The PDK used here is ASAP7 with modified .lib files: the timing, capacitance and power values were changed, while the .lef, .gds and wire RC files are unchanged. All results below are for the modified .lib, and differ from what the original PDK gives.

`src/rtl/reg_scoreboard.sv`:
```
`default_nettype none
// ============================================================================
// Module   : reg_scoreboard
// Purpose  : Per-register in-flight write counters; generates decode stall.
// Revision : 1.0
// ============================================================================
module reg_scoreboard #(
  parameter int CNT_W = 2
) (
  input  logic        clk,
  input  logic        reset_n,
  input  logic        issue_valid,
  input  logic [4:0]  issue_rs1,
  input  logic [4:0]  issue_rs2,
  input  logic        use_rs1,
  input  logic        use_rs2,
  input  logic        issue_wr,
  input  logic [4:0]  issue_rd,
  input  logic        wb_valid,
  input  logic [4:0]  wb_rd,
  input  logic        flush,
  output logic        stall,
  output logic        issue_accept,
  output logic [31:0] busy,
  output logic [6:0]  total_pending,
  output logic        err
);

  localparam int c_NREG = 31;

  logic [31:0]               w_busy;
  logic [31:0]               w_full;
  logic [c_NREG*CNT_W-1:0]   w_nxt_flat;
  logic                      w_wr_track;
  logic                      w_wb_track;
  logic                      w_err_set;
  logic [6:0]                w_sum;
  logic [6:0]                r_total;
  logic                      r_err;

  // Register 31 is the zero register: never tracked, never busy.
  assign w_wr_track = issue_wr & (issue_rd != 5'd31);
  assign w_wb_track = wb_valid & (wb_rd != 5'd31);

  assign stall = issue_valid &
                 ((use_rs1 & w_busy[issue_rs1]) |
                  (use_rs2 & w_busy[issue_rs2]) |
                  (w_wr_track & w_full[issue_rd]));

  assign issue_accept = issue_valid & ~stall & ~flush;
  assign w_err_set    = w_wb_track & ~w_busy[wb_rd];

  generate
    for (genvar gi = 0; gi < c_NREG; gi++) begin : g_reg
      logic [CNT_W-1:0] r_cnt;
      logic [CNT_W-1:0] w_nxt;
      logic             w_inc;
      logic             w_dec;

      assign w_inc = issue_accept & w_wr_track & (issue_rd == 5'(gi));
      assign w_dec = w_wb_track & (wb_rd == 5'(gi)) & (r_cnt != '0);

      always_comb begin
        w_nxt = r_cnt;
        if (flush)
          w_nxt = '0;
        else if (w_inc && !w_dec)
          w_nxt = r_cnt + CNT_W'(1);
        else if (w_dec && !w_inc)
          w_nxt = r_cnt - CNT_W'(1);
      end

      always_ff @(posedge clk or negedge reset_n) begin
        if (!reset_n)
          r_cnt <= '0;
        else
          r_cnt <= w_nxt;
      end

      assign w_busy[gi] = |r_cnt;
      assign w_full[gi] = &r_cnt;
      assign w_nxt_flat[gi*CNT_W +: CNT_W] = w_nxt;
    end
  endgenerate

  assign w_busy[31] = 1'b0;
  assign w_full[31] = 1'b0;

  // Total is registered from the next-state counts so it tracks them exactly.
  always_comb begin
    w_sum = '0;
    for (int i = 0; i < c_NREG; i++)
      w_sum = w_sum + 7'(w_nxt_flat[i*CNT_W +: CNT_W]);
  end

  always_ff @(posedge clk or negedge reset_n) begin
    if (!reset_n) begin
      r_total <= '0;
      r_err   <= 1'b0;
    end else begin
      r_total <= w_sum;
      if (w_err_set)
        r_err <= 1'b1;
    end
  end

  assign busy          = w_busy;
  assign total_pending = r_total;
  assign err           = r_err;

endmodule
`default_nettype wire

```
`config.mk`:
```
export PLATFORM = asap7
export DESIGN_NAME = reg_scoreboard
export DESIGN_NICKNAME = d
export VERILOG_FILES = /design/src/rtl/reg_scoreboard.sv
export SDC_FILE = /design/constraint.sdc
export NUM_CORES = 1
export LEC_CHECK = 0
export BUFFER_PORTS_ARGS = -buffer_cell BUFx2_ASAP7_75t_R
export CAP_MARGIN = 10
export CORE_ASPECT_RATIO = 0.75
export CORE_MARGIN = 1.2
export CORE_UTILIZATION = 56
export CORNER = TC
export DETAILED_ROUTE_END_ITERATION = 8
export PLACE_DENSITY = 0.77
export SLEW_MARGIN = 20
export SYNTH_ARGS = -nofsm -noshare
export SYNTH_HDL_FRONTEND = slang
export SYNTH_SLANG_ARGS = --single-unit
export TC_NLDM_LIB_FILES = /design/modified/asap7sc7p5t_AO_RVT_TT_nldm_211120.lib /design/modified/asap7sc7p5t_INVBUF_RVT_TT_nldm_220122.lib /design/modified/asap7sc7p5t_OA_RVT_TT_nldm_211120.lib /design/modified/asap7sc7p5t_SIMPLE_RVT_TT_nldm_211120.lib /design/modified/asap7sc7p5t_SEQ_RVT_TT_nldm_220123.lib
```
`constraint.sdc`:
```
# times in ps, capacitances in fF
create_clock -name clk -period 690 [get_ports clk]
set_input_delay 103.5 -clock clk [delete_from_list [all_inputs] [get_ports clk]]
set_output_delay 103.5 -clock clk [all_outputs]
set_load 2 [all_outputs]
```
`asap7_excerpts/config.mk`:
```
# Excerpt of asap7/config.mk
# A value set with ?= is a default, which the design's own settings replace.
export DONT_USE_CELLS          = *x1p*_ASAP7* *xp*_ASAP7*
export DONT_USE_CELLS          += SDF* ICG*
export MIN_ROUTING_LAYER       ?= M2
export MIN_CLK_ROUTING_LAYER   ?= M4
export MAX_ROUTING_LAYER       ?= M7
```
`asap7_excerpts/tech.lef`:
```
# Excerpt of asap7/lef/asap7_tech_1x_201209.lef
LAYER M2
  TYPE ROUTING ;
  DIRECTION HORIZONTAL ;
  WIDTH 0.018 ;
  PITCH 0.045 0.036 ;
END M2
LAYER M3
  TYPE ROUTING ;
  DIRECTION VERTICAL ;
  PITCH 0.036 ;
  WIDTH 0.018 ;
END M3
LAYER M4
  TYPE ROUTING ;
  DIRECTION HORIZONTAL ;
  PITCH 0.048 ;
  WIDTH 0.024 ;
END M4
LAYER M5
  TYPE ROUTING ;
  DIRECTION VERTICAL ;
  PITCH 0.048 ;
  WIDTH 0.024 ;
END M5
LAYER M6
  TYPE ROUTING ;
  DIRECTION HORIZONTAL ;
  PITCH 0.064 ;
  WIDTH 0.032 ;
END M6
LAYER M7
  TYPE ROUTING ;
  DIRECTION VERTICAL ;
  PITCH 0.064 ;
  WIDTH 0.032 ;
  TYPE ROUTING ;
  DIRECTION VERTICAL ;
END M7
# Excerpt of asap7/lef/asap7sc7p5t_28_R_1x_220121a.lef
SITE asap7sc7p5t
  CLASS CORE ;
  SIZE 0.054 BY 0.270 ;
END asap7sc7p5t
```
`asap7_excerpts/setRC.tcl`:
```
# Excerpt of asap7/setRC.tcl
# kohm/um and fF/um, for estimates until the routed wires are extracted.
set_layer_rc -layer M2 -resistance 4.62311E-02 -capacitance 1.84542E-01
set_layer_rc -layer M3 -resistance 3.63251E-02 -capacitance 1.53955E-01
set_layer_rc -layer M4 -resistance 2.03083E-02 -capacitance 1.89434E-01
set_layer_rc -layer M5 -resistance 1.93005E-02 -capacitance 1.71593E-01
set_layer_rc -layer M6 -resistance 1.18619E-02 -capacitance 1.76146E-01
set_layer_rc -layer M7 -resistance 1.25311E-02 -capacitance 1.47030E-01
set_wire_rc -signal -resistance 3.23151E-02 -capacitance 1.73323E-01
set_wire_rc -clock -resistance 5.13971E-02 -capacitance 1.44549E-01
```
`asap7_excerpts/modified/cells.lib`:
```
/* modified .lib (not the original values) */
/* An excerpt, not the whole library; the values are the modified ones that the flow read. Cells:
   for some kinds of gate, the type with the most total area after synthesis of run 1. Some cells of
   the worst setup path after layout of run 1 are included. Some of that path's arcs have their
   delay table, with only the index points near the path's slews and loads. Of an arc's conditions,
   only those that set its delay on the path are kept. Further tables are examples, with their first
   few index points only. Units and nominal conditions, the same in each file, are given once.
   Everything else is left out. */
/* /design/modified/asap7sc7p5t_AO_RVT_TT_nldm_211120.lib (modified) */
library (asap7sc7p5t_AO_RVT_TT_nldm_211120) {
  delay_model : table_lookup;
  capacitive_load_unit (1,ff);
  leakage_power_unit : "1pW";
  time_unit : "1ps";
  voltage_unit : "1V";
  nom_voltage : 0.7;
  lu_table_template (delay_template_7x7_x1) {
    variable_1 : input_net_transition;
    variable_2 : total_output_net_capacitance;
  }
  cell (AO21x1_ASAP7_75t_R) {
    area : 0.08748;
    leakage_power () {
      value : 87.3598;
    }
    pin (Y) {
      direction : output;
      function : "(A1 * A2) + (B)";
      max_capacitance : 46.08;
    }
    pin (A1) {
      direction : input;
      capacitance : 0.528224;
    }
    pin (A2) {
      direction : input;
      capacitance : 0.541519;
    }
    pin (B) {
      direction : input;
      capacitance : 0.5422;
    }
  }
  cell (AO221x2_ASAP7_75t_R) {
    area : 0.16038;
    pin (Y) {
      direction : output;
      function : "(A1 * A2) + (B1 * B2) + (C)";
      max_capacitance : 92.16;
      timing () {
        related_pin : "A1";
        timing_sense : positive_unate;
        timing_type : combinational;
        when : "(A2 * B1 * !B2 * !C)";
        cell_fall (delay_template_7x7_x1) {
          index_1 ("5, 10, 20");
          index_2 ("1.44, 2.88, 5.76, 11.52");
          values ( \
            "22.2998, 24.9149, 29.0495, 35.9986", \
            "23.0736, 25.6886, 29.8473, 36.7998", \
            "24.3928, 27.0032, 31.1732, 38.1257" \
          );
        }
      }
    }
    pin (A1) {
      direction : input;
      capacitance : 0.447782;
    }
    pin (A2) {
      direction : input;
      capacitance : 0.415277;
    }
    pin (B1) {
      direction : input;
      capacitance : 0.491681;
    }
    pin (B2) {
      direction : input;
      capacitance : 0.46048;
    }
    pin (C) {
      direction : input;
      capacitance : 0.457219;
    }
  }
}
/* /design/modified/asap7sc7p5t_INVBUF_RVT_TT_nldm_220122.lib (modified) */
library (asap7sc7p5t_INVBUF_RVT_TT_nldm_211120) {
  lu_table_template (delay_template_7x7_x1) {
    variable_1 : input_net_transition;
    variable_2 : total_output_net_capacitance;
  }
  cell (BUFx2_ASAP7_75t_R) {
    area : 0.0729;
    leakage_power () {
      value : 65.4845;
    }
    pin (Y) {
      direction : output;
      function : "A";
      max_capacitance : 92.16;
    }
    pin (A) {
      direction : input;
      capacitance : 0.475508;
    }
  }
  cell (BUFx6f_ASAP7_75t_R) {
    area : 0.1458;
    pin (Y) {
      direction : output;
      function : "A";
      max_capacitance : 184.32;
      timing () {
        related_pin : "A";
        timing_sense : positive_unate;
        timing_type : combinational;
        cell_rise (delay_template_7x7_x1) {
          index_1 ("20, 40, 80");
          index_2 ("2.88, 5.76");
          values ( \
            "18.3447, 20.5829", \
            "22.9806, 25.2874", \
            "29.3018, 31.7168" \
          );
        }
      }
    }
    pin (A) {
      direction : input;
      capacitance : 1.07055;
    }
  }
  cell (INVx1_ASAP7_75t_R) {
    area : 0.04374;
    leakage_power () {
      value : 40.927;
    }
    pin (Y) {
      direction : output;
      function : "!A";
      max_capacitance : 46.08;
      timing () {
        related_pin : "A";
        timing_sense : negative_unate;
        timing_type : combinational;
        cell_rise (delay_template_7x7_x1) {
          index_1 ("10, 20, 40");
          index_2 ("1.44, 2.88, 5.76");
          values ( \
            "8.24729, 12.2922, 20.404", \
            "10.8407, 15.0269, 23.0448", \
            "14.696, 20.0476, 28.3729" \
          );
        }
      }
    }
    pin (A) {
      direction : input;
      capacitance : 0.595131;
    }
  }
}
/* /design/modified/asap7sc7p5t_OA_RVT_TT_nldm_211120.lib (modified) */
library (asap7sc7p5t_OA_RVT_TT_nldm_211120) {
  lu_table_template (delay_template_7x7_x1) {
    variable_1 : input_net_transition;
    variable_2 : total_output_net_capacitance;
  }
  cell (OA211x2_ASAP7_75t_R) {
    area : 0.11664;
    leakage_power () {
      value : 74.4696;
    }
    pin (Y) {
      direction : output;
      function : "(A1 * B * C) + (A2 * B * C)";
      max_capacitance : 92.16;
    }
    pin (A1) {
      direction : input;
      capacitance : 0.580829;
    }
    pin (A2) {
      direction : input;
      capacitance : 0.615121;
    }
    pin (B) {
      direction : input;
      capacitance : 0.468636;
    }
    pin (C) {
      direction : input;
      capacitance : 0.4813;
    }
  }
  cell (OA221x2_ASAP7_75t_R) {
    area : 0.23328;
    pin (Y) {
      direction : output;
      function : "(A1 * B1 * C) + (A1 * B2 * C) + (A2 * B1 * C) + (A2 * B2 * C)";
      max_capacitance : 92.16;
      timing () {
        related_pin : "A1";
        timing_sense : positive_unate;
        timing_type : combinational;
        when : "(!A2 * B1 * B2 * C)";
        cell_fall (delay_template_7x7_x1) {
          index_1 ("5, 10, 20");
          index_2 ("1.44, 2.88, 5.76");
          values ( \
            "23.0358, 25.5361, 29.5321", \
            "23.8275, 26.3308, 30.3221", \
            "25.4413, 27.936, 31.9373" \
          );
        }
      }
    }
    pin (A1) {
      direction : input;
      capacitance : 1.0306;
    }
    pin (A2) {
      direction : input;
      capacitance : 1.10445;
    }
    pin (B1) {
      direction : input;
      capacitance : 1.00864;
    }
    pin (B2) {
      direction : input;
      capacitance : 1.08594;
    }
    pin (C) {
      direction : input;
      capacitance : 1.06877;
    }
  }
}
/* /design/modified/asap7sc7p5t_SIMPLE_RVT_TT_nldm_211120.lib (modified) */
library (asap7sc7p5t_SIMPLE_RVT_TT_nldm_211120) {
  lu_table_template (delay_template_7x7_x1) {
    variable_1 : input_net_transition;
    variable_2 : total_output_net_capacitance;
  }
  power_lut_template (power_template_7x7_x1) {
    variable_1 : input_transition_time;
    variable_2 : total_output_net_capacitance;
  }
  cell (AND3x1_ASAP7_75t_R) {
    area : 0.08748;
    leakage_power () {
      value : 72.5472;
    }
    pin (Y) {
      direction : output;
      function : "(A * B * C)";
      max_capacitance : 46.08;
      internal_power () {
        related_pin : "C";
        rise_power (power_template_7x7_x1) {
          index_1 ("5, 10, 20");
          index_2 ("0.72, 1.44, 2.88");
          values ( \
            "0.0999958, 0.104358, 0.109046", \
            "0.0967075, 0.10087, 0.105586", \
            "0.0918598, 0.095636, 0.0979788" \
          );
        }
      }
    }
    pin (A) {
      direction : input;
      capacitance : 0.760784;
    }
    pin (B) {
      direction : input;
      capacitance : 0.713389;
    }
    pin (C) {
      direction : input;
      capacitance : 0.712454;
    }
  }
  cell (AND4x1_ASAP7_75t_R) {
    area : 0.10206;
    pin (Y) {
      direction : output;
      function : "(A * B * C * D)";
      max_capacitance : 46.08;
      timing () {
        related_pin : "B";
        timing_sense : positive_unate;
        timing_type : combinational;
        cell_fall (delay_template_7x7_x1) {
          index_1 ("5, 10, 20, 40");
          index_2 ("1.44, 2.88");
          values ( \
            "13.0579, 16.7219", \
            "14.473, 18.146", \
            "17.044, 20.7072", \
            "21.0231, 24.7889" \
          );
        }
      }
    }
    pin (A) {
      direction : input;
      capacitance : 0.76706;
    }
    pin (B) {
      direction : input;
      capacitance : 0.712752;
    }
    pin (C) {
      direction : input;
      capacitance : 0.708602;
    }
    pin (D) {
      direction : input;
      capacitance : 0.732435;
    }
  }
  cell (FAx1_ASAP7_75t_R) {
    area : 0.20412;
    leakage_power () {
      value : 116.704;
    }
    pin (CON) {
      direction : output;
      function : "(!A * !B) + (!A * !CI) + (!B * !CI)";
      max_capacitance : 46.08;
      internal_power () {
        related_pin : "CI";
        when : "(!A * B)";
        rise_power (power_template_7x7_x1) {
          index_1 ("5, 10, 20");
          index_2 ("0.72, 1.44, 2.88");
          values ( \
            "0.149568, 0.150149, 0.150699", \
            "0.14851, 0.149021, 0.149698", \
            "0.145282, 0.146832, 0.147791" \
          );
        }
      }
    }
    pin (SN) {
      direction : output;
      function : "(A * B * !CI) + (A * !B * CI) + (!A * B * CI) + (!A * !B * !CI)";
      max_capacitance : 46.08;
      timing () {
        related_pin : "B";
        timing_sense : non_unate;
        timing_type : combinational;
        cell_fall (delay_template_7x7_x1) {
          index_1 ("10, 20");
          index_2 ("0.72, 1.44");
          values ( \
            "22.534, 30.6463", \
            "24.2793, 32.5112" \
          );
        }
      }
    }
    pin (A) {
      direction : input;
      capacitance : 1.99139;
    }
    pin (B) {
      direction : input;
      capacitance : 2.17641;
    }
    pin (CI) {
      direction : input;
      capacitance : 1.62896;
    }
  }
  cell (NAND2x1_ASAP7_75t_R) {
    area : 0.08748;
    leakage_power () {
      value : 53.8289;
    }
    pin (Y) {
      direction : output;
      function : "(!A) + (!B)";
      max_capacitance : 46.08;
    }
    pin (A) {
      direction : input;
      capacitance : 1.04959;
    }
    pin (B) {
      direction : input;
      capacitance : 1.04975;
    }
  }
  cell (NAND2x2_ASAP7_75t_R) {
    area : 0.1458;
    pin (Y) {
      direction : output;
      function : "(!A) + (!B)";
      max_capacitance : 92.16;
      timing () {
        related_pin : "A";
        timing_sense : negative_unate;
        timing_type : combinational;
        cell_rise (delay_template_7x7_x1) {
          index_1 ("5, 10");
          index_2 ("2.88, 5.76, 11.52");
          values ( \
            "9.87463, 14.104, 22.6203", \
            "11.0972, 15.4586, 23.9565" \
          );
        }
      }
    }
    pin (A) {
      direction : input;
      capacitance : 2.03737;
    }
    pin (B) {
      direction : input;
      capacitance : 2.16189;
    }
  }
  cell (NOR2x1_ASAP7_75t_R) {
    area : 0.08748;
    leakage_power () {
      value : 36.1076;
    }
    pin (Y) {
      direction : output;
      function : "(!A * !B)";
      max_capacitance : 46.08;
      timing () {
        related_pin : "B";
        timing_sense : negative_unate;
        timing_type : combinational;
        cell_rise (delay_template_7x7_x1) {
          index_1 ("20, 40");
          index_2 ("1.44, 2.88");
          values ( \
            "8.70386, 11.8927", \
            "11.2276, 15.3233" \
          );
        }
      }
    }
    pin (A) {
      direction : input;
      capacitance : 1.24169;
    }
    pin (B) {
      direction : input;
      capacitance : 1.2613;
    }
  }
  cell (OR3x1_ASAP7_75t_R) {
    area : 0.08748;
    leakage_power () {
      value : 73.102;
    }
    pin (Y) {
      direction : output;
      function : "(A) + (B) + (C)";
      max_capacitance : 46.08;
    }
    pin (A) {
      direction : input;
      capacitance : 0.692066;
    }
    pin (B) {
      direction : input;
      capacitance : 0.647083;
    }
    pin (C) {
      direction : input;
      capacitance : 0.647417;
    }
  }
  cell (OR4x1_ASAP7_75t_R) {
    area : 0.10206;
    pin (Y) {
      direction : output;
      function : "(A) + (B) + (C) + (D)";
      max_capacitance : 46.08;
      timing () {
        related_pin : "A";
        timing_sense : positive_unate;
        timing_type : combinational;
        cell_fall (delay_template_7x7_x1) {
          index_1 ("5, 10, 20");
          index_2 ("0.72, 1.44");
          values ( \
            "28.9003, 32.6161", \
            "29.6154, 33.3188", \
            "31.7359, 35.4475" \
          );
        }
      }
    }
    pin (A) {
      direction : input;
      capacitance : 0.697525;
    }
    pin (B) {
      direction : input;
      capacitance : 0.64567;
    }
    pin (C) {
      direction : input;
      capacitance : 0.640899;
    }
    pin (D) {
      direction : input;
      capacitance : 0.663661;
    }
  }
  cell (TIEHIx1_ASAP7_75t_R) {
    area : 0.04374;
    leakage_power () {
      value : 0.561173;
    }
    pin (H) {
      direction : output;
      function : "1";
    }
  }
  cell (XNOR2x2_ASAP7_75t_R) {
    area : 0.16038;
    leakage_power () {
      value : 120.634;
    }
    pin (Y) {
      direction : output;
      function : "(A * B) + (!A * !B)";
      max_capacitance : 92.16;
      timing () {
        related_pin : "B";
        timing_sense : negative_unate;
        timing_type : combinational;
        when : "!A";
        cell_rise (delay_template_7x7_x1) {
          index_1 ("5, 10");
          index_2 ("1.44, 2.88, 5.76");
          values ( \
            "21.7147, 24.2576, 28.8828", \
            "22.8978, 25.4237, 30.0498" \
          );
        }
      }
    }
    pin (A) {
      direction : input;
      capacitance : 0.972655;
    }
    pin (B) {
      direction : input;
      capacitance : 0.940348;
    }
  }
}
/* /design/modified/asap7sc7p5t_SEQ_RVT_TT_nldm_220123.lib (modified) */
library (asap7sc7p5t_SEQ_RVT_TT_nldm_220123) {
  lu_table_template (delay_template_7x7) {
    variable_1 : input_net_transition;
    variable_2 : total_output_net_capacitance;
  }
  power_lut_template (passive_power_template_7x1) {
    variable_1 : input_transition_time;
  }
  cell (DFFASRHQNx1_ASAP7_75t_R) {
    area : 0.37908;
    leakage_power () {
      value : 271.242;
    }
    pin (QN) {
      direction : output;
      function : "IQN";
      max_capacitance : 46.08;
      timing () {
        related_pin : "CLK";
        timing_sense : non_unate;
        timing_type : rising_edge;
        cell_rise (delay_template_7x7) {
          index_1 ("5, 10, 20");
          index_2 ("0.72, 1.44");
          values ( \
            "27.6944, 30.4952", \
            "28.6258, 31.4256", \
            "30.4377, 33.2469" \
          );
        }
      }
    }
    pin (CLK) {
      direction : input;
      capacitance : 0.421238;
      internal_power () {
        when : "(!D * !RESETN * !SETN * !QN)";
        rise_power (passive_power_template_7x1) {
          index_1 ("5, 10");
          values ( \
            "0.165549, 0.163747" \
          );
        }
      }
    }
    pin (D) {
      direction : input;
      capacitance : 0.511128;
    }
    pin (RESETN) {
      direction : input;
      capacitance : 0.673209;
    }
    pin (SETN) {
      direction : input;
      capacitance : 0.9823;
    }
    ff (IQN,IQNN) {
      clear : "!SETN";
      clocked_on : "CLK";
      next_state : "!D";
      preset : "!RESETN";
    }
  }
}
```
The following results are with the modified .lib, not the original.
# Yosys cells after proc, flatten, opt, wreduce, memory -nomap -nowiden
# Cells that the tools add are included.
[op_classes]
add_sub_neg = 92
n_lt_le_gt_ge = 4
eq_ne = 62
n_mux = 101
bitwise_logic = 108
reduce_logical = 219
[op_table]
columns = ["operator", "count"]
rows = [
  ["$mux W2", 93],
  ["$add A7 B2 Y7", 25],
  ["$eq A5 B5 Y1 const B", 30],
  ["$and A1 B1 Y1", 103],
  ["$eq A5 B4 Y1 const B", 16],
  ["$add A2 B1 Y2 const B", 31],
  ["$logic_and A1 B1 Y1", 62],
  ["$logic_not A1 Y1", 62],
  ["$reduce_and A2 Y1", 31],
  ["$reduce_bool A2 Y1", 31],
  ["$reduce_or A2 Y1", 31],
  ["$sub A2 B1 Y2 const B", 31],
  ["$eq A5 B3 Y1 const B", 8],
  ["$lt A5 B6 Y1 const B", 4],
  ["$bmux W1 S5", 4],
  ["$eq A5 B2 Y1 const B", 4],
  ["$eq A5 B1 Y1 const B", 2],
  ["$logic_not A5 Y1", 2],
  ["$ne A5 B5 Y1 const B", 2],
  ["$add A6 B2 Y7", 1],
  ["$add A5 B2 Y6", 1],
  ["$add A4 B2 Y5", 1],
  ["$add A3 B2 Y4", 1],
  ["$mux W1", 4],
  ["3 further kinds", 6],
]
[word_totals]
regBits = 70
in_bits = 28
output_inout_bits = 42
word_cells = 619

# Depth between registers and ports, before layout
# Gate-level depths: netlist of run 1.
[logic_depth]
depth_word = 47
depth_mapped = 31
mapped_depth_nobuf = 28

# Worst setup path after synthesis of run 1
# OpenSTA, ideal clock, no wires.
[synth_path]
path_type = "input -> register"
startpoint = "input issue_rd[3]"
endpoint = "register r_total[4], in the netlist total_pending[4]"
setup_time_ps = 10.0
t_arrival_ps = 715.1
required_ps = 680.0
setup_slack_ps = -35.1
path_stages = 30
path_buffers = 3
path_cell_list = "BUFx6f -> NAND2x2 -> OR4x1 -> AND4x1 -> AND5x1 -> AO221x1 -> BUFx6f -> AND3x1 -> NAND2x2 -> BUFx3 -> OR4x1 -> AO21x1 -> AO21x1 -> FAx1 -> FAx1 -> INVx1 -> FAx1 -> INVx1 -> FAx1 -> INVx1 -> FAx1 -> INVx1 -> FAx1 -> INVx1 -> FAx1 -> NOR2x1 -> FAx1 -> FAx1 -> XNOR2x2 -> XNOR2x2"
[synth_via]
elab_chain_len = 45
word_cells_on_any_way = 289
cone_classes = "add/sub (30); eq/ne (31); mux (95); bitwise (39); reduce/logical (94)"
[synth_lines]
columns = ["item", "line", "text"]
rows = [
  ["start, declared", "18", "input logic [4:0] issue_rd,"],
  ["$bmux W1 S5 or $ne A5 B5 Y1 (tied branches)", "48, 42", ""],
  ["$mux W1 (implied by the code) or $and A1 B1 Y1 (tied branches)", "48, 42", ""],
  ["$and A1 B1 Y1", "48", "(w_wr_track & w_full[issue_rd]));"],
  ["$or A1 B1 Y1", "47", "(use_rs2 & w_busy[issue_rs2]) |"],
  ["$and A1 B1 Y1", "45", "assign stall = issue_valid &"],
  ["$not A1 Y1", "50", "assign issue_accept = issue_valid & ~stall & ~flush;"],
  ["$and A1 B1 Y1 (2 in a row)", "50", ""],
  ["$and A1 B1 Y1 (2 in a row)", "60", "assign w_inc = issue_accept & w_wr_track & (issue_rd == 5'(gi));"],
  ["(+5 left out)", "--", ""],
  ["$add A2 B2 Y3", "93", "w_sum = w_sum + 7'(w_nxt_flat[i*CNT_W +: CNT_W]);"],
  ["$add A3 B2 Y4", "93", ""],
  ["$add A4 B2 Y5", "93", ""],
  ["$add A5 B2 Y6", "93", ""],
  ["$add A6 B2 Y7", "93", ""],
  ["$add A7 B2 Y7 (24 in a row)", "93", ""],
  ["$add A7 B2 Y7 (*)", "93", ""],
  ["via w_sum[4]", "37", "logic [6:0] w_sum;"],
  ["end signal, assigned", "101", "r_total <= w_sum;"],
  ["end, declared", "38", "logic [6:0] r_total;"],
]
# The timed path passes the listed nets; every way through them passes the cells marked *. The select of a mux whose other input is x is not followed.
# A chain may end at the register's enable or synchronous reset.

# Worst setup path in the final report of run 1
[layout_path]
startpoint = "input issue_rd[1]"
endpoint = "register r_total[4], in the netlist total_pending[4]"
[layout_via]
word_cells_on_any_way = 289
cone_classes = "add/sub (30); eq/ne (31); mux (95); bitwise (39); reduce/logical (94)"
[layout_rtl]
columns = ["item", "line", "text"]
rows = [
  ["$bmux W1 S5 or $ne A5 B5 Y1 (tied branches)", "48, 42", ""],
  ["$mux W1 (implied by the code) or $and A1 B1 Y1 (tied branches)", "48, 42", ""],
  ["$and A1 B1 Y1", "48", ""],
  ["$or A1 B1 Y1", "47", ""],
  ["$and A1 B1 Y1", "45", ""],
  ["$not A1 Y1", "50", ""],
  ["$and A1 B1 Y1 (2 in a row)", "50", ""],
  ["$and A1 B1 Y1", "60", ""],
  ["$and A1 B1 Y1 (*)", "60", ""],
  ["$logic_not A1 Y1", "69", "else if (w_dec && !w_inc)"],
  ["$logic_and A1 B1 Y1", "69", ""],
  ["$mux W2", "69", ""],
  ["$mux W2 (*)", "67", "else if (w_inc && !w_dec)"],
  ["$mux W2 (*)", "65", "if (flush)"],
  ["via g_reg[11].w_nxt[0]", "56", "logic [CNT_W-1:0] w_nxt;"],
  ["$add A7 B2 Y7 (*) (20 in a row)", "93", ""],
  ["via w_sum[4]", "37", ""],
]
# Marks and branches as above.

# Cells and area after synthesis of run 1, for the excerpt's cell types
[synth_cells_by_type]
columns = ["cell_type", "count", "area_um2"]
rows = [
  ["DFFASRHQNx1", 70, 26.536],
  ["FAx1", 56, 11.431],
  ["AND3x1", 78, 6.823],
  ["XNOR2x2", 37, 5.934],
  ["AO21x1", 67, 5.861],
  ["INVx1", 133, 5.817],
  ["OR3x1", 52, 4.549],
  ["NAND2x1", 43, 3.762],
  ["OA211x2", 28, 3.266],
  ["BUFx2", 43, 3.135],
  ["OR4x1", 30, 3.062],
  ["NOR2x1", 22, 1.925],
  ["AND4x1", 13, 1.327],
  ["BUFx6f", 7, 1.021],
  ["NAND2x2", 3, 0.437],
  ["OA221x2", 1, 0.233],
  ["TIEHIx1", 1, 0.044],
  ["other types (25)", 217, 25.500],
  ["all cells", 901, 110.662],
]

# Cell delays on the worst setup path of the routed design of run 1
# Loads are pin plus wire capacitance. Wire resistance can move a delay away from a plain table lookup.
[layout_path_start]
path_type = "input -> register"
port_arrival_ps = 103.5
[layout_arcs]
columns = ["cell_type", "arc", "edges", "wire_delay_in_ps", "in_slew_ps", "fanout", "load_cap_fF", "cell_delay_ps"]
rows = [
  ["BUFx3", "A->Y", "fall->fall", 0.1, 0.2, 4, 5.68, 19.3],
  ["BUFx6f", "A->Y", "fall->fall", 0.4, 16.6, 6, 7.45, 21.3],
  ["BUFx6f", "A->Y", "fall->fall", 0.3, 13.2, 5, 6.69, 19.5],
  ["OR4x1", "A->Y", "fall->fall", 1.9, 13.6, 1, 1.27, 33.1],
  ["AND4x1", "B->Y", "fall->fall", 0.2, 16.7, 1, 1.76, 16.9],
  ["OA221x2", "A1->Y", "fall->fall", 0.3, 12.0, 1, 0.56, 22.6],
  ["AO221x2", "A1->Y", "fall->fall", 0.0, 6.8, 4, 4.29, 27.1],
  ["AND3x4", "A->Y", "fall->fall", 0.3, 16.1, 3, 3.40, 20.9],
  ["NAND2x2", "A->Y", "fall->rise", 0.2, 9.8, 7, 6.36, 15.9],
  ["BUFx6f", "A->Y", "rise->rise", 1.2, 27.3, 4, 3.62, 20.5],
  ["OR3x1", "A->Y", "rise->rise", 0.2, 9.5, 3, 2.99, 21.7],
  ["XNOR2x2", "B->Y", "rise->fall", 0.5, 27.6, 1, 0.83, 29.4],
  ["(+7 left out)", "--", "--", "--", "--", "--", "--", "--"],
  ["FAx1", "A->SN", "rise->fall", 0.1, 15.5, 1, 0.95, 26.6],
  ["INVx1", "A->Y", "fall->rise", 0.1, 19.7, 1, 1.86, 11.9],
  ["FAx1", "CI->SN", "rise->fall", 0.2, 15.1, 1, 0.68, 22.8],
  ["INVx1", "A->Y", "fall->rise", 0.1, 15.1, 1, 2.37, 12.1],
  ["FAx1", "B->SN", "rise->fall", 0.2, 17.7, 1, 0.63, 22.8],
  ["INVx1", "A->Y", "fall->rise", 0.0, 14.2, 1, 2.07, 11.1],
  ["FAx1", "A->SN", "rise->fall", 0.1, 15.7, 2, 1.90, 37.0],
  ["NOR2x1", "B->Y", "fall->rise", 0.1, 35.6, 1, 2.16, 12.5],
  ["FAx1", "A->CON", "rise->fall", 0.2, 16.2, 2, 3.08, 18.5],
  ["FAx1", "A->CON", "fall->rise", 0.3, 30.1, 1, 1.08, 17.4],
  ["XNOR2x2", "A->Y", "rise->fall", 0.1, 29.6, 1, 0.96, 30.4],
  ["XNOR2x2", "B->Y", "fall->rise", 0.1, 7.9, 1, 0.58, 20.9],
]
[layout_capture]
t_arrival_ps = 742.9
required_ps = 739.6
setup_slack_ps = -3.4

The following results are with the modified .lib, not the original.
==> reports/qor.csv, run 1 <==
stage,metric,value,unit
status,result of the run,"complete, but fails checks",
status,failing checks,setup timing,
clock_tree,clock-pin slew of the registers on the worst-case setup and hold paths,24,ps
timing,setup tns final,-3.35,ps
place,worst slack at placement,-65.1,ps
finish,"most common cell after layout, fill and taps aside",INVx1,
timing,fmax,1440,MHz
routing,number of search-and-repair iterations in the first detailed-routing pass,4,
place,last weighted congestion value of the routability-driven placer,0.639,
pwr,power density of the placed cells,1500,nW/µm²
finish,antenna diode count,0,
floorplan,Initial Util,57.7,%
finish,register area,26.5,µm²
worst_setup_path,slack of the worst reg-to-reg path,17,ps
worst_setup_path,worst endpoint data arrival time,743,ps
timing,post-layout minimum cycle time,693,ps
grt,pin count of the biggest net entering global routing,71,
routing,wire length on M4,627,µm
worst_setup_path,startpoint types,primary input,
logic_synthesis,cell area after synthesis,111,µm²
pwr,total chip power,198,µW
floorplan,number of placement rows,44,
logic_synthesis,main combinational cell family by area after synthesis,simple AND/OR/NAND/NOR gates,
logic_synthesis,"area fraction in and, or, nand and nor cells after synthesis",28.4,%
logic_synthesis,share of the synthesized area in compound gates (AO/OA/AOI/OAI),17.1,%
pwr,"IR drop worst, VDD",0.795,mV
worst_setup_path,"Largest stage delay, worst path",37,ps
logic_synthesis,number of register bits inferred by synthesis,70,
finish,net count reported at finish,1205,
routing,Routed WL,3.06,mm
worst_setup_path,largest fanout on the critical path,7,
finish,area of the multi-input gates,73.0,µm²
clock_tree,CTS H-tree depth,3,
finish,"commonest cells after routing, fill and taps aside","129 x INVx1, 117 x BUFx3, 77 x AND3x1, 70 x DFFASRHQNx1, 70 x TIEHIx1",
clock_tree,clock sink total,70,
place,count of input and output buffers,68,
logic_synthesis,Yosys cell types,42,
logic_synthesis,post-synthesis xor/xnor area fraction,9.39,%
worst_hold_path,critical hold path startpoint,err,
pwr,clock network fraction of total power,48.6,%
pwr,leakage power total,78.5,nW
worst_setup_path,Slowest cell on crit path,FAx1,
floorplan,die width,18.6,µm
floorplan,Vert. Die Dim,14.6,µm
routing,remaining design rule violation count,0,
clock_tree,largest buffer count on any clock path,2,
logic_synthesis,Mean Syn Cell Area,0.123,µm²
timing,Worst Tran Pin Value,140,ps
routing,top routing layer in use,M6,
timing,count of endpoints failing hold in the final timing report,0,
worst_setup_path,launch instance of the worst register-to-register path,g_reg[0].r_cnt[0],
floorplan,core footprint,192,µm²
pwr,switching share of power,44.0,%
timing,Final setup viols,1,
worst_setup_path,capture point of the worst reg-to-reg path,total_pending[4],
clock_tree,CTS tree,done,
logic_synthesis,Yosys warning total,1,
finish,Final Non-Filler Cells,1214,
logic_synthesis,number of cells produced by synthesis,901,
timing,worst slew margin relative to its limit,56.4,%
logic_synthesis,asr flop ratio synth,100,%
grt,first-pass GRT wire length,4.57,mm
grt,GRT Overall Usage,13.7,%
logic_synthesis,"post-synthesis share of cell area spent on full adders, half adders and majority gates",10.8,%
worst_setup_path,required time worst endpoint,740,ps
timing,Tcrit/Tclk final,100,%
pwr,sequential share of power,20.6,%
timing,final worst clock skew,4.48,ps
worst_setup_path,Crit path top cell by count,FAx1,
place,placed cell count,1180,
pwr,Net Sw Power,87.0,µW
routing,Routed Antenna Nets,0,
routing,1st-iter DRT viols,336,
worst_hold_path,worst min-delay path category,register to register,
flow_run,max_cap viols,0,
floorplan,area of the die,272,µm²
finish,Synth-to-Final Area Change,19.2,%
clock_tree,cell chosen for the clock root,BUFx4,
grt,grt total ovfl,0,
routing,M2 routed wirelength after detailed routing,966,µm
floorplan,top-level port count,70,
finish,# fillers,1001,
routing,average wire length per cell after detail routing,2.52,µm
clock_tree,Skew-Pair Late Insertion Delay,62,ps
logic_synthesis,Main synth FF type,DFFASRHQNx1,
grt,via count of the first global-routing pass,8098,
worst_setup_path,nature of the critical path endpoint,register,
timing,minimum setup slack in the final design,-3.35,ps
worst_setup_path,count of cells along the worst register-to-register path,29,
finish,share of layout cells above drive strength 1,37.5,%
place,half-perimeter wire length after placement,2.43,mm
clock_tree,number of CTS-inserted buffers,9,
routing,number of vias in the routed layout,9425,
worst_hold_path,worst-case hold path end point,err,
worst_hold_path,Hold Crit Depth,2,
timing,number of max-slew violations in the final report,0,
routing,sum of M3 wire segment lengths after detailed routing,1.37,mm
pwr,design internal power,111,µW
logic_synthesis,share of synthesized area occupied by flip-flops and latches,24.0,%
routing,Via density,7.76,
pwr,portion of total power attributed to combinational logic,30.8,%
timing,RSZ-0062 raised after global routing,true,
worst_setup_path,category of the most critical setup path,primary input to register,
[cells by family after synthesis]
| group | count (synthesis) |
|---|---|
| simple gates | 335 |
| xor+xnor | 64 |
| other cells | 2 |
| compound gates | 173 |
| buf+inv | 197 |
| fa+ha+maj | 60 |
| flops | 70 |
[stage by stage]
step                area, µm²  hold slack (ps)  util (%)
floorplan                 114             42.3         -
global placement          127             40.5      66.0
detailed placement        127             40.4      66.0
CTS                       130             39.9      67.6
global route              132             41.2      68.8
finish                    132             40.0      68.8
[worst max-delay path by stage]
stage / start / to / slack [ps] / depth (start not counted)
floorplan: issue_rd[3] / total_pending[4] / -25 / 29
global placement: issue_rs2[0] / total_pending[4] / -60 / 31
detailed placement: issue_rs1[0] / total_pending[4] / -65 / 31
CTS: issue_rs1[0] / total_pending[4] / 0.2 / 31
global route: issue_rs1[0] / total_pending[4] / -21 / 31
finish: issue_rd[1] / total_pending[4] / -3 / 31
[cell usage after synthesis (all sizes together), types with 3 or more instances]
| cell type | number | area [µm²] |
|---|---|---|
| AO21 | 67 | 5.86 |
| XOR2 | 18 | 2.89 |
| XNOR2 | 46 | 7.51 |
| NAND3 | 13 | 2.08 |
| OR2 | 25 | 2.19 |
| NAND2 | 46 | 4.20 |
| INV | 135 | 5.93 |
| OA211 | 28 | 3.27 |
| OA21 | 26 | 2.65 |
| AOI21 | 19 | 2.22 |
| AND2 | 49 | 4.40 |
| NOR2 | 22 | 1.92 |
| AOI211 | 11 | 1.92 |
| AO221 | 4 | 0.583 |
| DFFASRHQN | 70 | 26.5 |
| AND3 | 78 | 6.82 |
| AO32 | 5 | 0.583 |
| AND4 | 14 | 1.44 |
| OR4 | 30 | 3.06 |
| BUF | 62 | 5.41 |
| OAI21 | 8 | 0.933 |
| MAJ | 4 | 0.525 |
| OR3 | 52 | 4.55 |
| FA | 56 | 11.4 |
| AND5 | 3 | 0.350 |
[area by class of cell]
cell class	count	area share (%)
timing repair buffer	202	14.0
tie	71	2.35
multi-input combinational	632	55.4
sequential	70	20.1
inverter	135	4.54
tap	88	1.94
clock buffer	11	1.36
clock inverter	5	0.376
[registers in the layout (all words and copies together) (netlist names)]
register and cells:
g.r_cnt 62, total_pending 7, err 1
[power groups by stage]
stage | clock [mW] | sequential, mW | combinational, mW
2_1_floorplan | 0 | 0.0419 | 0.0387
3_3_place_gp | 0 | 0.0421 | 0.0546
3_5_place_dp | 0 | 0.0421 | 0.0547
4_1_cts | 0.0967 | 0.0407 | 0.0562
5_1_grt | 0.101 | 0.0407 | 0.0628
6_report | 0.0962 | 0.0407 | 0.0609
[worst max-delay path, delay by kind of cell]
kind	cells	cell delay, ps
xor gates and xnor gates	3	81
buffers and inverters	10	153
adders and majority gates	9	209
AOI/OAI and AO/OA	2	50
and+or+nand+nor	7	138
[per-layer routing]
layer / vias up / global-route usage [%]
M1: 3241 / -
M2: 5014 / 33.3
M3: 1054 / 24.8
M4: 112 / 6.14
M5: 4 / 2.88
M6: 0 / 0.0468
M7: - / 0
[repair_timing]
action / 4_1_cts / 5_1_grt
cloned: 2 / 0
resized for setup: 9 / 21
pin swaps: 21 / 30
hold endpoints to repair: 0 / 0
setup endpoints to repair: 1 / 3
setup buffers: 5 / 10
hold buffers: 0 / 0
Note: power is estimated with default switching activity, not from simulation.
==> run 2, diff against run 1 <==
RECOVER_POWER = 25   (was default)
The following results are with the modified .lib, not the original.
==> reports/qor.csv, run 2 (synthesized netlist as in run 1, its figures left out) <==
stage,metric,value,unit
status,result of the run,"complete, but fails checks",
status,failing checks,setup timing,
finish,Synth-to-Final Area Change,19.0,%
grt,grt total ovfl,0,
finish,register area,26.5,µm²
worst_setup_path,category of the most critical setup path,primary input to register,
clock_tree,clock sink total,70,
flow_run,max_cap viols,0,
place,last weighted congestion value of the routability-driven placer,0.639,
grt,GRT Overall Usage,13.7,%
clock_tree,CTS H-tree depth,3,
routing,wire length on M4,636,µm
routing,average wire length per cell after detail routing,2.52,µm
grt,via count of the first global-routing pass,8098,
grt,first-pass GRT wire length,4.57,mm
clock_tree,CTS tree,done,
finish,share of layout cells above drive strength 1,37.5,%
finish,"most common cell after layout, fill and taps aside",INVx1,
pwr,power density of the placed cells,1500,nW/µm²
clock_tree,Skew-Pair Late Insertion Delay,62,ps
floorplan,top-level port count,70,
routing,M2 routed wirelength after detailed routing,958,µm
worst_hold_path,worst min-delay path category,register to register,
worst_setup_path,Crit path depth,31,
timing,Post-Route Hold Slack,40.2,ps
finish,net count reported at finish,1205,
pwr,total chip power,197,µW
timing,setup tns final,-3.13,ps
timing,fmax,1440,MHz
clock_tree,clock-pin slew of the registers on the worst-case setup and hold paths,24,ps
floorplan,number of placement rows,44,
place,half-perimeter wire length after placement,2.43,mm
worst_setup_path,nature of the critical path endpoint,register,
routing,Routed Antenna Nets,0,
timing,number of max-slew violations in the final report,0,
finish,# fillers,1004,
grt,pin count of the biggest net entering global routing,71,
timing,worst slew margin relative to its limit,51.7,%
worst_setup_path,Crit path top cell by count,FAx1,
place,count of input and output buffers,68,
timing,count of endpoints failing hold in the final timing report,0,
worst_setup_path,Slowest cell on crit path,FAx1,
worst_setup_path,worst endpoint data arrival time,743,ps
floorplan,area of the die,272,µm²
routing,Routed WL,3.06,mm
floorplan,core footprint,192,µm²
routing,number of vias in the routed layout,9398,
routing,1st-iter DRT viols,330,
clock_tree,number of hold buffers added after CTS,0,
worst_setup_path,required time worst endpoint,739,ps
finish,antenna diode count,0,
finish,register name with the most flops,g.r_cnt,
worst_setup_path,largest fanout on the critical path,7,
floorplan,die width,18.6,µm
timing,final worst clock skew,4.57,ps
timing,minimum setup slack in the final design,-3.13,ps
pwr,"IR drop worst, VDD",0.795,mV
timing,Tcrit/Tclk final,100,%
place,worst slack at placement,-65.1,ps
clock_tree,largest buffer count on any clock path,2,
worst_setup_path,startpoint types,primary input,
clock_tree,cell chosen for the clock root,BUFx4,
timing,RSZ-0062 raised after global routing,true,
worst_setup_path,"Largest stage delay, worst path",37,ps
worst_setup_path,Crit path max-delay family,adder cells,
routing,sum of M3 wire segment lengths after detailed routing,1.37,mm
clock_tree,number of CTS-inserted buffers,9,
pwr,leakage power total,78.2,nW
floorplan,Initial Util,57.7,%
timing,post-layout minimum cycle time,693,ps
worst_hold_path,Hold Crit Depth,2,
routing,remaining design rule violation count,0,
finish,max reg flops,62,
worst_setup_path,buffering stage count on the worst path with inverters included,10,
finish,"commonest cells after routing, fill and taps aside","129 x INVx1, 116 x BUFx3, 77 x AND3x1, 70 x DFFASRHQNx1, 70 x TIEHIx1",
timing,Final setup viols,1,
finish,area of the multi-input gates,73.0,µm²
worst_setup_path,count of cells along the worst register-to-register path,29,
routing,number of search-and-repair iterations in the first detailed-routing pass,4,
routing,Via density,7.74,
floorplan,Vert. Die Dim,14.6,µm
timing,Worst Tran Pin Value,154,ps
run 2: cell count changes in the layout (fill, tap and decap cells not counted):
cell     delta
BUFx2       +2
BUFx16f     -1
BUFx3       -1
run 2: area by class of cell:
cell class | instances | share of cell area, %
Timing Repair Buffer | 202 | 13.8
Inverter | 135 | 4.55
Clock buffer | 11 | 1.36
Multi-Input combinational cell | 632 | 55.5
Tie cell | 71 | 2.36
Tap cell | 88 | 1.95
Sequential cell | 70 | 20.2
Clock inverter | 5 | 0.376
run 2: path summary, 6_finish.rpt:
path                              startpoint            endpoint  slack (ps)
min                                      err                 err          40
min reg2reg                              err                 err          40
min in group asynchronous            reset_n  g_reg[16].r_cnt[0]          94
max                              issue_rd[1]    total_pending[4]          -3
max in group asynchronous            reset_n   g_reg[1].r_cnt[0]         464
max reg2reg                g_reg[0].r_cnt[0]    total_pending[4]          16
run 2: power breakdown:
part	internal [mW]	leakage (nW)	switching [mW]
clock network	0.0471	1.69	0.0490
logic	0.0229	67.3	0.0375
registers	0.0403	9.27	0.000362
total	0.110	78.2	0.0869
run 2: worst reg2reg max path, delay by kind of cell (launching register included):
kind	cells	stage delay, ps
buffers and inverters	7	94
xor gates and xnor gates	2	51
DFF	1	44
adders and majority gates	9	224
AOI/OAI and AO/OA	3	56
and+or+nand+nor	8	195
run 2: timing repair:
item | in CTS | in global routing
pin swaps | 21 | 30
cloned | 2 | 0
gates resized for setup | 9 | 21
setup endpoints to repair | 1 | 3
setup buffers | 5 | 10
run 2: routing by layer:
layer  share of wire (%)  track usage, %
M7                     0               0
M2                    31            33.3
M6                 0.033          0.0468
M3                    45            24.8
M4                    21            6.14
M5                   3.0            2.88
run 2: per-stage QoR:
step	util (%)	instances	cell area (µm²)
after floorplan	-	970	114
after global placement	66.0	1180	127
after detailed placement	66.0	1180	127
after CTS	67.6	1203	130
after global routing	68.6	1214	132
final	68.6	1214	132
==> run 3, diff against run 2 <==
CELL_PAD_IN_SITES_DETAIL_PLACEMENT = 1   (was default)
CELL_PAD_IN_SITES_GLOBAL_PLACEMENT = 1   (was default)
CORE_UTILIZATION = 44   (was 56)
The following results are with the modified .lib, not the original.
==> reports/qor.csv, run 3 (synthesized netlist as in run 1, its figures left out) <==
stage,metric,value,unit
status,result of the run,"complete, but fails checks",
status,failing checks,setup timing,
grt,first-pass GRT wire length,5.00,mm
timing,worst slew margin relative to its limit,52.0,%
floorplan,top-level port count,70,
worst_setup_path,largest fanout on the critical path,8,
floorplan,die width,20.7,µm
timing,Final setup viols,1,
routing,Via density,7.74,
timing,Tcrit/Tclk final,100,%
worst_setup_path,Crit path top cell by count,FAx1,
pwr,"IR drop worst, VDD",0.984,mV
routing,remaining design rule violation count,0,
routing,number of vias in the routed layout,9446,
place,count of input and output buffers,68,
timing,setup tns final,-1.11,ps
finish,register name with the most flops,g.r_cnt,
routing,M2 routed wirelength after detailed routing,1.30,mm
clock_tree,clock sink total,70,
routing,1st-iter DRT viols,243,
worst_setup_path,"Largest stage delay, worst path",37,ps
floorplan,Initial Util,44.9,%
timing,fmax,1450,MHz
worst_setup_path,count of cells along the worst register-to-register path,28,
timing,post-layout minimum cycle time,691,ps
finish,Final Non-Filler Cells,1220,
timing,RSZ-0062 raised after global routing,true,
worst_setup_path,nature of the critical path endpoint,register,
finish,Post-Route Utilization,53.2,%
finish,net count reported at finish,1199,
clock_tree,Skew-Pair Late Insertion Delay,61,ps
clock_tree,CTS tree,done,
pwr,power density of the placed cells,1410,nW/µm²
worst_setup_path,required time worst endpoint,740,ps
place,last weighted congestion value of the routability-driven placer,0.623,
floorplan,area of the die,334,µm²
finish,antenna diode count,0,
worst_setup_path,startpoint types,primary input,
clock_tree,cell chosen for the clock root,BUFx4,
floorplan,number of placement rows,50,
grt,pin count of the biggest net entering global routing,71,
timing,final worst clock skew,4.00,ps
grt,Global Route M4 Usage,2.50,%
grt,GRT Overall Usage,12.2,%
routing,number of search-and-repair iterations in the first detailed-routing pass,6,
finish,share of layout cells above drive strength 1,37.1,%
place,area of placed instances,127,µm²
timing,Worst Tran Pin Value,154,ps
floorplan,Vert. Die Dim,16.1,µm
clock_tree,largest buffer count on any clock path,2,
place,worst slack at placement,-64.0,ps
clock_tree,clock-pin slew of the registers on the worst-case setup and hold paths,22,ps
flow_run,max_cap viols,0,
worst_setup_path,startpoint of the worst setup timing path,issue_rd[0],
finish,final standard cell area without fillers,131,µm²
finish,"most common cell after layout, fill and taps aside",INVx1,
worst_setup_path,capturing element of the worst setup path,total_pending[4],
clock_tree,CTS H-tree depth,3,
routing,average wire length per cell after detail routing,2.81,µm
routing,Routed Antenna Nets,0,
worst_setup_path,slack of the worst reg-to-reg path,19,ps
grt,grt total ovfl,0,
timing,number of max-slew violations in the final report,0,
finish,max reg flops,62,
worst_setup_path,launch instance of the worst register-to-register path,g_reg[4].r_cnt[0],
worst_hold_path,worst min-delay path category,register to register,
timing,count of endpoints failing hold in the final timing report,0,
finish,"commonest cells after routing, fill and taps aside","130 x INVx1, 106 x BUFx3, 76 x AND3x1, 70 x DFFASRHQNx1, 70 x TIEHIx1",
routing,wire length on M4,429,µm
clock_tree,number of CTS-inserted buffers,9,
routing,sum of M3 wire segment lengths after detailed routing,1.62,mm
place,placed cell count,1188,
worst_setup_path,worst endpoint data arrival time,741,ps
timing,minimum setup slack in the final design,-1.11,ps
pwr,leakage power total,77.2,nW
grt,fraction of M3 tracks used by global routing,23.8,%
finish,Synth-to-Final Area Change,18.5,%
worst_setup_path,Slowest cell on crit path,FAx1,
worst_setup_path,category of the most critical setup path,primary input to register,
worst_setup_path,capture point of the worst reg-to-reg path,total_pending[4],
routing,Routed WL,3.43,mm
grt,via count of the first global-routing pass,8508,
place,half-perimeter wire length after placement,2.74,mm
floorplan,core footprint,246,µm²
grt,layer carrying the most global-route usage,M2,
grt,GR Util M2,30.9,%
## run 3: cell types whose count changed in the layout (fill, tap and decap cells not counted), moves of 2 or more
cell | previous run | this run
BUFx3 | 116 | 106
BUFx6f | 16 | 13
INVx5 | 3 | 1
BUFx4f | 0 | 5
BUFx2 | 67 | 69
## run 3: where the power goes
group	internal, mW	total [mW]	switching, mW
sequential	0.0404	0.0407	0.000370
clock	0.0377	0.0840	0.0463
combinational	0.0225	0.0607	0.0381
total	0.101	0.185	0.0848
## run 3: metrics by stage
step                      power, mW  hold WS, ps
final                         0.185         43.1
after floorplan              0.0806         42.3
after detailed placement     0.0980         42.8
after global placement       0.0976         42.1
after global routing          0.192         44.1
after CTS                     0.182         42.5
## run 3: critical path: cells and delay by family
kind	cells	cell delay [ps]
adders and majority gates	8	213
and+or+nand+nor	8	184
buffers and inverters	6	91
xor gates and xnor gates	3	79
AOI/OAI and AO/OA	3	63
## run 3: timing repair
action                     CTS  global route
setup buffers                1             9
pin swaps                    2            29
setup endpoints to repair    1             3
gates resized for setup      2            26
hold buffers                 0             0
cloned                       0             4
hold endpoints to repair     0             0
## run 3: layout make-up
cell class                      instances  area [µm²]
Fill cell                            1840         115
Multi-Input combinational cell        633        73.1
Sequential cell                        70        26.5
Timing Repair Buffer                  195        17.6
Inverter                              135        5.98
Tie cell                               71        3.11
Tap cell                              100        2.92
Clock buffer                           12        1.59
Clock inverter                          4       0.306
## run 3: worst min-delay path by stage
stage,cells after the start,start,end
after floorplan,2,g_reg[3].r_cnt[1],g_reg[3].r_cnt[1]
after global placement,2,err,err
after detailed placement,2,err,err
after CTS,2,err,err
after global routing,2,err,err
final,2,err,err
## run 3: metal layers
layer | share of wire [%] | vias to the layer above
M4 | 13 | 75
M3 | 47 | 763
M6 | 0 | 0
M7 | 0 | -
M1 | - | 3233
M2 | 38 | 5375
M5 | 2.2 | 0
